--- src/rtl/store_drain_ctrl.sv ---
// store_drain_ctrl: arbitrates the single L1-D port between load-miss requests and store-buffer drain.
// Define STORE_DRAIN_STARVE_GUARD_EN to bound consecutive load wins while a store is pending.
module store_drain_ctrl #(
    parameter int unsigned STARVE_LIMIT = 4
) (
    input  logic        CLK,
    input  logic        RST,
    input  logic        sb_head_valid,
    input  logic [15:0] sb_head_addr,
    input  logic [15:0] sb_head_data,
    output logic        sb_pop_head,
    input  logic        ld_req,
    input  logic [15:0] ld_addr,
    output logic        ld_grant,
    input  logic        drain_all,
    output logic        drain_busy,
    output logic        drain_done,
    output logic        dc_req,
    output logic        dc_we,
    output logic [15:0] dc_addr,
    output logic [15:0] dc_wdata,
    input  logic        dc_ack
);

    typedef enum logic [1:0] {
        IDLE    = 2'd0,
        LD_WAIT = 2'd1,
        ST_WAIT = 2'd2,
        POP     = 2'd3
    } state_t;

`ifdef STORE_DRAIN_STARVE_GUARD_EN
    localparam bit GUARD_EN = 1'b1;
`else
    localparam bit GUARD_EN = 1'b0;
`endif
    localparam logic [3:0] LIMIT = 4'(STARVE_LIMIT);

    state_t      state_q;
    logic        dc_req_q;
    logic        dc_we_q;
    logic        pop_q;
    logic        grant_q;
    logic        busy_q;
    logic [15:0] addr_q;
    logic [15:0] wdata_q;
    logic [3:0]  starve_q;
    logic [3:0]  starve_d;
    logic        force_store;
    logic        take_load;

    // With the guard compiled out the counter is held at zero and folds away.
    assign force_store = GUARD_EN && (starve_q >= LIMIT);
    assign take_load   = (state_q == IDLE) && ld_req && !drain_all && !force_store;

    always_comb begin
        // NOTE: default assignment first so every path drives starve_d and no latch is inferred.
        starve_d = starve_q;
        if (!GUARD_EN || !sb_head_valid) begin
            starve_d = '0;
        end else if (state_q == IDLE) begin
            starve_d = take_load ? (starve_q + 4'd1) : 4'd0;
        end
    end

    always_ff @(posedge CLK or posedge RST) begin
        if (RST) begin
            starve_q <= '0;
        end else begin
            // NOTE: sequential state uses non-blocking assignments so all flops update together.
            starve_q <= starve_d;
        end
    end

    always_ff @(posedge CLK or posedge RST) begin
        if (RST) begin
            state_q  <= IDLE;
            dc_req_q <= 1'b0;
            dc_we_q  <= 1'b0;
            addr_q   <= '0;
            wdata_q  <= '0;
            pop_q    <= 1'b0;
            grant_q  <= 1'b0;
            busy_q   <= 1'b0;
        end else begin
            pop_q   <= 1'b0;
            grant_q <= 1'b0;
            case (state_q)
                IDLE: begin
                    if (take_load) begin
                        state_q  <= LD_WAIT;
                        dc_req_q <= 1'b1;
                        dc_we_q  <= 1'b0;
                        addr_q   <= ld_addr;
                    end else if (sb_head_valid) begin
                        state_q  <= ST_WAIT;
                        dc_req_q <= 1'b1;
                        dc_we_q  <= 1'b1;
                        addr_q   <= sb_head_addr;
                        wdata_q  <= sb_head_data;
                        busy_q   <= 1'b1;
                    end
                end
                LD_WAIT: begin
                    if (dc_ack) begin
                        state_q  <= IDLE;
                        dc_req_q <= 1'b0;
                        grant_q  <= 1'b1;
                    end
                end
                ST_WAIT: begin
                    if (dc_ack) begin
                        state_q  <= POP;
                        dc_req_q <= 1'b0;
                        dc_we_q  <= 1'b0;
                        pop_q    <= 1'b1;
                    end
                end
                // The head still shows the retiring entry here, so no arbitration.
                POP: begin
                    state_q <= IDLE;
                    busy_q  <= 1'b0;
                end
                default: begin
                    state_q <= IDLE;
                end
            endcase
        end
    end

    assign dc_req      = dc_req_q;
    assign dc_we       = dc_we_q;
    assign dc_addr     = addr_q;
    assign dc_wdata    = wdata_q;
    assign sb_pop_head = pop_q;
    assign ld_grant    = grant_q;
    assign drain_busy  = busy_q;

    // drain_done qualifies the registered idle state with the live fence and head inputs.
    assign drain_done  = !RST && (state_q == IDLE) && drain_all && !sb_head_valid;

endmodule

--- config.mk ---
export PLATFORM = ihp-sg13g2
export DESIGN_NAME = store_drain_ctrl
export DESIGN_NICKNAME = d
export VERILOG_FILES = /design/src/rtl/store_drain_ctrl.sv
export SDC_FILE = /design/constraint.sdc
export NUM_CORES = 1
export LEC_CHECK = 0
export ABC_CLOCK_PERIOD_IN_PS = 3650
export BUFFER_PORTS_ARGS = -buffer_cell sg13g2_buf_2
export CORE_MARGIN = 20
export CORE_UTILIZATION = 40
export CTS_BUF_LIST = sg13g2_buf_8
export DETAILED_ROUTE_END_ITERATION = 8
export PLACE_DENSITY = 0.82
export SYNTH_ARGS = -nofsm -noshare
export SYNTH_HDL_FRONTEND = slang
export SYNTH_SLANG_ARGS = --single-unit
--- constraint.sdc ---
create_clock -name CLK -period 3.65 [get_ports CLK]
set_clock_uncertainty 0.15 [all_clocks]
set_input_delay 0.73 -clock CLK [delete_from_list [all_inputs] [get_ports CLK]]
set_output_delay 0.73 -clock CLK [all_outputs]
set_load 0.02 [all_outputs]
==> impl_metrics.json, run 1 <==
{
  "status": "finished, final reports clean",
  "p_total_w": 0.00173,
  "crit_top_cell": "buf_2",
  "post-cts-setup-buffers": 0,
  "start_util": 0.425,
  "grtUsageTotal": 0.0605,
  "timing.slew.headroom": 0.894,
  "place_ws_ns": 1.60,
  "grt_pass1_wl_um": 10400,
  "via_per_inst": 5.28,
  "htree_levels": 3,
  "syn2layout_area_growth_pct": 33.6,
  "finalWorstSetupSlack_ns": 1.60,
  "cp.buffers_inverters": 3,
  "die_w_um": 128,
  "cts.sinks": 39,
  "n_antenna_cell": 0,
  "cp_slowest_cell": "and4_1",
  "drv_fanout": 0,
  "ys.flop_type": "dfrbpq_1",
  "clk_pin_slew_worst_paths_ns": 0.03,
  "place_congestion": 0.545,
  "cp.required_ns": 2.77,
  "syn_area_sq_um": 3110,
  "critical-path-top-delay-family": "buffers and inverters",
  "grt-ovfl-total": 0,
  "final_cell_mix": "buf_2 (91), dfrbpq_1 (39), inv_1 (38)",
  "finalSetupViolCount": 0,
  "wirelength_um": 7100,
  "ir_worst_vdd_mv": 7.76,
  "numCtsBuffers": 9,
  "ys_top_cells_by_area": "dfrbpq_1 (61%), mux2_1 (9.3%), a221oi_1 (7.9%)",
  "rsz0062_at_grt": "false",
  "cts_tree": "built",
  "clk_path_buf_depth": 2,
  "synth_warnings": 1,
  "power_leakage_nw": 225,
  "timing.hold.ws_ns": 0.143,
  "cpPeakStageDelay_ns": 0.18,
  "ys_ff_latch": 39,
  "n_tap_cell": 0,
  "drt_iter0_drc": 55,
  "core_area_sq_um": 7300,
  "yosysSeqAreaShare": 0.615,
  "synth_top_area_share": 0.615,
  "hp-class": "reg -> reg",
  "critPathArrivalTime_ns": 1.17,
  "ios": 92,
  "layout.cells.non_filler": 261,
  "vias": 1379,
  "critPathLaunchType": "primary input",
  "dr.pass1.iters": 4,
  "fin_tns_setup_ns": 0,
  "maxCapViolCount": 0,
  "synth_top_area_cell": "dfrbpq_1",
  "ant_nets": 0,
  "wl_per_cell_um": 27.2,
  "path_class": "in -> out",
  "avgSynthCellArea_sq_um": 20.2,
  "min_period_ns": 2.05,
  "clock_latency_ns": 0.17,
  "drive_gt1_frac": 0.391,
  "route.detailed.drc": 0,
  "fmax_ghz": 0.488,
  "fillCellCount": 393,
  "port_buffers": 91,
  "grt_pass1_vias": 1520,
  "maxSlewViolCount": 0,
  "holdBufCountCts": 0,
  "fin_crit_sh": 0.562,
  "p_per_area_nw_per_um2": 417,
  "dpl.hpwl_um": 6020,
  "dieHeight_um": 128,
  "clock-root-buffer": "buf_8",
  "worstMarginPinSlew_ns": 0.266,
  "ys_types": 24,
  "critPathMaxFanout": 6,
  "final_common_cell": "buf_2",
  "hold_viol_final": 0,
  "grt_max_degree": 9,
  "place_inst": 251,
  "syn_nets": 208,
  "synthCells": 154,
  "rows": 22,
  "cts_resized": 0,
  "final_nets": 316,
  "die_area_sq_um": 16400,
  "crit_chain": "buf_2, inv_1, and4_1, buf_2",
  "crit_path_end_kind": "output pin",
  "antenna_found_initial": 0
}
[power breakdown]
part | switching [W] | internal (W)
Combinational | 0.000285 | 0.000237
Clock | 0.000101 | 0.000181
Sequential | 0.0000714 | 0.000853
[routing by layer]
metal   global-route usage  vias to the layer above  wire length (um)
Metal5                   0                        -                 7
Metal4                   0                        2               119
Metal3              0.0841                       30              2740
Metal2               0.169                      580              4240
Metal1                   -                      767                 -
[worst paths after layout]
kind / start / to / slack [ns] / depth (start not counted)
max: RST / drain_done / 1.60 / 4
min in group asynchronous: RST / dc_wdata[7] / 0.70 / 2
min reg2reg: dc_req / dc_req / 0.14 / 2
max in group asynchronous: RST / dc_addr[13] / 1.91 / 5
max reg2reg: state_q[1] / dc_wdata[11] / 2.32 / 4
min: dc_req / dc_req / 0.14 / 2
[cells in the mapped netlist (2+ instances only)]
cell	instances
a21oi_1	2
inv_1	37
nand2_1	2
buf_4	3
nor3_1	17
a221oi_1	17
o21ai_1	2
nor2b_1	2
dfrbpq_1	39
buf_2	3
mux2_1	16
buf_1	2
[per-stage QoR]
| step | cell area, sq um | util |
|---|---|---|
| after detailed placement | 3930 | 0.539 |
| after floorplan | 3110 | - |
| final | 4150 | 0.568 |
| after global routing | 4150 | 0.568 |
| after global placement | 3930 | 0.539 |
| after CTS | 4150 | 0.568 |
[sequential cells by signal, indices dropped and copies added (netlist names)]
signal and cells:
dc_addr 16, dc_wdata 16, ld_grant 1, drain_busy 1, state_q 2, dc_we 1, dc_req 1, sb_pop_head 1
[worst register-to-register path, stage delays in order (launching register included)]
cell and delay, ns:
dfrbpq_1 0.24, nor2_2 0.15, nand3_1 0.26, buf_1 0.24
mux2_1 0.18
[logic make-up (layout without fill, tap and decap cells)]
kind of cell | Yosys count | in the layout | share of synthesized area
buf+inv | 46 | 153 | 0.0998
flops | 39 | 39 | 0.615
simple gates | 29 | 29 | 0.0887
compound gates | 23 | 23 | 0.0986
mux | 16 | 16 | 0.0934
xor+xnor | 1 | 1 | 0.00467
[area by class of cell]
class	count	area, sq um	area share
flip-flops and latches	39	1910	0.460
repair buffers	106	934	0.225
multi-input cells	69	887	0.214
clock buffers	9	212	0.0511
inverters	37	201	0.0485
clock inverters	1	5.44	0.00131
Note: power is estimated with default switching activity, not from simulation.
==> run 2, diff against run 1 <==
- ABC_CLOCK_PERIOD_IN_PS: 3650 -> 1950
- clock period: 3.65 -> 1.95 ns (I/O delays scaled with it)
==> run 2 against run 1 <==
Critical path type unchanged. Sequential share of layout area about the same. Largest cell class unchanged. Largest power group unchanged. Routed wire length grew 0.76%. Highest routed layer unchanged. Combinational power grew 86%.
==> impl_metrics.json, run 2 (synthesis results as in run 1) <==
{
  "status": "finished, final reports clean",
  "rows": 22,
  "n_antenna_cell": 0,
  "p_per_area_nw_per_um2": 780,
  "clock_latency_ns": 0.17,
  "clk_path_buf_depth": 2,
  "ios": 92,
  "maxSlewViolCount": 0,
  "die_w_um": 128,
  "drive_gt1_frac": 0.398,
  "vias": 1398,
  "critPathArrivalTime_ns": 0.87,
  "route.detailed.drc": 0,
  "dr.pass1.iters": 4,
  "clk_pin_slew_worst_paths_ns": 0.02,
  "multi_input_area_sq_um": 887,
  "place_ws_ns": 0.412,
  "place_inst": 251,
  "ir_worst_vdd_mv": 5.96,
  "switching_share": 0.266,
  "clock-root-buffer": "buf_8",
  "fin_tns_setup_ns": 0,
  "drt_iter0_drc": 57,
  "pwr-share-clk": 0.165,
  "antenna_found_initial": 0,
  "p_switching_w": 0.000861,
  "numCtsBuffers": 9,
  "power_leakage_nw": 221,
  "combPwrFrac": 0.299,
  "grt_pass1_wl_um": 10700,
  "wirelength_um": 7160,
  "hp-class": "reg -> reg",
  "final_cell_mix": "buf_2 (93), dfrbpq_1 (39), inv_1 (38)",
  "place_congestion": 0.546,
  "fmax_ghz": 0.711,
  "final_common_cell": "buf_2",
  "htree_levels": 3,
  "dieHeight_um": 128,
  "critPathLaunchType": "primary input",
  "grt_max_degree": 9,
  "p_total_w": 0.00324,
  "via_per_inst": 5.36,
  "post-cts-setup-buffers": 0,
  "fillCellCount": 418,
  "cts_resized": 0,
  "layout.cells.non_filler": 261,
  "core_area_sq_um": 7300,
  "ff_latch_area_sq_um": 1910,
  "cp.required_ns": 1.41,
  "fin_crit_sh": 0.721,
  "path_class": "in -> out",
  "intPower_w": 0.00238,
  "finalWorstSetupSlack_ns": 0.544,
  "port_buffers": 91,
  "grt_pass1_vias": 1555,
  "n_tap_cell": 0,
  "final_nets": 316,
  "timing.slew.headroom": 0.903,
  "seqPwrFrac": 0.535,
  "grt-ovfl-total": 0,
  "cts_tree": "built",
  "grtUsageTotal": 0.0615,
  "wl_per_cell_um": 27.4,
  "rsz0062_at_grt": "false",
  "worstMarginPinSlew_ns": 0.243,
  "crit_path_end_kind": "output pin",
  "min_period_ns": 1.41,
  "drv_fanout": 0,
  "maxCapViolCount": 0,
  "holdBufCountCts": 0,
  "finalSetupViolCount": 0,
  "ant_nets": 0,
  "die_area_sq_um": 16400,
  "critPathMaxFanout": 7,
  "start_util": 0.425,
  "syn2layout_area_growth_pct": 33.7,
  "dpl.hpwl_um": 6040,
  "hold_viol_final": 0,
  "cts.sinks": 39
}
==> run 2: cell types whose count changed in the layout (fill, tap and decap cells not counted) <==
cell | before | now
buf_2 | 91 | 93
buf_1 | 15 | 13
==> run 2: stage by stage <==
stage	instance area [sq um]	hold slack, ns	utilization
3_3_place_gp	3940	0.139	0.539
6_report	4150	0.144	0.569
4_1_cts	4150	0.146	0.569
2_1_floorplan	3110	0.170	-
3_5_place_dp	3940	0.137	0.539
5_1_grt	4150	0.173	0.569
==> run 2: per-layer routing <==
metal | global-route usage | wire [um]
Metal5 | 0 | 6
Metal4 | 0 | 69
Metal3 | 0.0874 | 2810
Metal2 | 0.169 | 4280
==> run 2: power by group through the flow <==
stage,clock (W),sequential (W),combinational (W)
final,0.000536,0.00174,0.000970
after global routing,0.000576,0.00177,0.00106
after global placement,0,0.00174,0.000974
after floorplan,0,0.00192,0.000402
after detailed placement,0,0.00175,0.000989
after CTS,0.000546,0.00174,0.000992
==> run 2: final cells by class <==
type                       instances  share of cell area
sequential                        39               0.460
clock buffer                       9              0.0511
inverter                          37              0.0485
timing repair buffer             106               0.226
multi-input combinational         69               0.214
clock inverter                     1             0.00131
==> run 2: path summary, 6_finish.rpt <==
path / startpoint / end / depth (start not counted) / slack (ns)
max: RST / drain_done / 4 / 0.54
min: dc_req / dc_req / 2 / 0.14
max reg2reg: state_q[0] / dc_wdata[3] / 4 / 0.71
min reg2reg: dc_req / dc_req / 2 / 0.14
max in group asynchronous: RST / dc_wdata[15] / 5 / 0.59
min in group asynchronous: RST / dc_wdata[6] / 2 / 0.39
==> run 2: critical path, stage by stage <==
cell    delay [ns]
buf_2         0.06
inv_1         0.12
and4_1        0.19
buf_2         0.11
==> run 3, diff against run 2 <==
- ABC_CLOCK_PERIOD_IN_PS: 1950 -> 1400
- clock period: 1.95 -> 1.4 ns (I/O delays scaled with it)
==> run 3 against run 2 <==
Sequential share of layout area down 0.32 points. Combinational power grew 42%. First-iteration DRC count rose by 63%. Critical endpoint unchanged. Register-to-register slack worse by 0.54 ns.
==> impl_metrics.json, run 3 (synthesis results as in run 1) <==
{
  "post-cts-setup-buffers": 0,
  "numCtsBuffers": 9,
  "fmax_ghz": 0.787,
  "cpPeakStageDelay_ns": 0.24,
  "hp-class": "in -> reg",
  "power_leakage_nw": 224,
  "crit_chain": "nor2_2, and4_1, buf_2",
  "hold_viol_final": 0,
  "final_cell_mix": "buf_2 (92), dfrbpq_1 (39), inv_1 (37)",
  "via_per_inst": 5.28,
  "fin_crit_sh": 0.907,
  "drt_iter0_drc": 93,
  "drv_fanout": 0,
  "core_area_sq_um": 7300,
  "die_area_sq_um": 16400,
  "final_nets": 320,
  "p_total_w": 0.00454,
  "place_congestion": 0.542,
  "antenna_found_initial": 0,
  "grt_max_degree": 9,
  "n_tap_cell": 0,
  "cp.required_ns": 0.97,
  "critPathLaunchType": "flop",
  "fin_tns_setup_ns": 0,
  "vias": 1398,
  "start_util": 0.425,
  "clk_path_buf_depth": 2,
  "dpl.hpwl_um": 6180,
  "grt_pass1_wl_um": 10700,
  "wl_metal2_um": 4290,
  "path_class": "reg -> out",
  "grt-ovfl-total": 0,
  "route.detailed.drc": 0,
  "clk_pin_slew_worst_paths_ns": 0.03,
  "htree_levels": 3,
  "rows": 22,
  "final_common_cell": "buf_2",
  "wirelength_um": 7330,
  "n_antenna_cell": 0,
  "syn2layout_area_growth_pct": 34.6,
  "drive_gt1_frac": 0.392,
  "timing.slew.headroom": 0.910,
  "maxSlewViolCount": 0,
  "status": "finished, final reports clean",
  "min_period_ns": 1.27,
  "cts_tree": "built",
  "cts.sinks": 39,
  "critPathMaxFanout": 8,
  "ant_nets": 0,
  "holdBufCountCts": 0,
  "wl_metal3_um": 2960,
  "finalSetupViolCount": 0,
  "grt_pass1_vias": 1530,
  "wl_metal4_um": 86,
  "port_buffers": 91,
  "dr.pass1.iters": 3,
  "cts_resized": 0,
  "ir_worst_vdd_mv": 13.9,
  "cp_slowest_cell": "dfrbpq_1",
  "clock-root-buffer": "buf_8",
  "rsz0062_at_grt": "false",
  "clock_latency_ns": 0.17,
  "dieHeight_um": 128,
  "ios": 92,
  "worstMarginPinSlew_ns": 0.226,
  "critPathArrivalTime_ns": 0.84,
  "grtUsageTotal": 0.0625,
  "p_per_area_nw_per_um2": 1080,
  "maxCapViolCount": 0,
  "wl_per_cell_um": 27.7,
  "crit_path_end_kind": "output pin",
  "die_w_um": 128
}
run 3: critical path: cells and delay by family (launching register included):
kind / cells / cell delay (ns)
simple gates: 2 / 0.33
flops: 1 / 0.24
buf+inv: 1 / 0.10
run 3: area by class of cell:
| class | instances | area (sq um) |
|---|---|---|
| repair buffers | 110 | 965 |
| multi-input cells | 69 | 887 |
| inverters | 37 | 203 |
| flip-flops and latches | 39 | 1910 |
| clock inverters | 1 | 5.44 |
| fillers | 387 | 3120 |
| clock buffers | 9 | 212 |
run 3: routing by layer:
| layer | GRT usage | share of wire | vias to the layer above |
|---|---|---|---|
| Metal1 | - | - | 780 |
| Metal2 | 0.169 | 0.58 | 602 |
| Metal3 | 0.0912 | 0.40 | 16 |
| Metal4 | 0 | 0.012 | 0 |
| Metal5 | 0 | 0 | - |
run 3: power breakdown:
| group | total (W) | switching (W) | internal [W] |
|---|---|---|---|
| combinational | 0.00138 | 0.000753 | 0.000624 |
| sequential | 0.00241 | 0.000191 | 0.00222 |
| clock | 0.000744 | 0.000271 | 0.000473 |
| total | 0.00454 | 0.00122 | 0.00332 |
run 3: stage by stage:
| step | setup WS (ns) | utilization | area (sq um) | instances | hold WS [ns] |
|---|---|---|---|---|---|
| after detailed placement | 0.0800 | 0.543 | 3970 | 255 | 0.144 |
| after floorplan | 0.0941 | - | 3110 | 154 | 0.170 |
| after global routing | 0.0454 | 0.573 | 4180 | 265 | 0.131 |
| final | 0.130 | 0.573 | 4180 | 265 | 0.138 |
| after CTS | 0.117 | 0.573 | 4180 | 265 | 0.128 |
| after global placement | 0.163 | 0.543 | 3970 | 255 | 0.135 |
run 3: path summary, 6_finish.rpt:
| path | slack [ns] | end | from | cells past startpoint |
|---|---|---|---|---|
| max in group asynchronous | 0.38 | dc_wdata[9] | RST | 4 |
| worst max-delay path | 0.13 | drain_done | state_q[0] | 3 |
| worst max register to register | 0.17 | dc_addr[3] | state_q[0] | 4 |
| worst min-delay path | 0.14 | state_q[0] | dc_ack | 2 |
| worst min register to register | 0.15 | dc_addr[12] | dc_addr[12] | 2 |
| min in group asynchronous | 0.21 | dc_wdata[5] | RST | 2 |
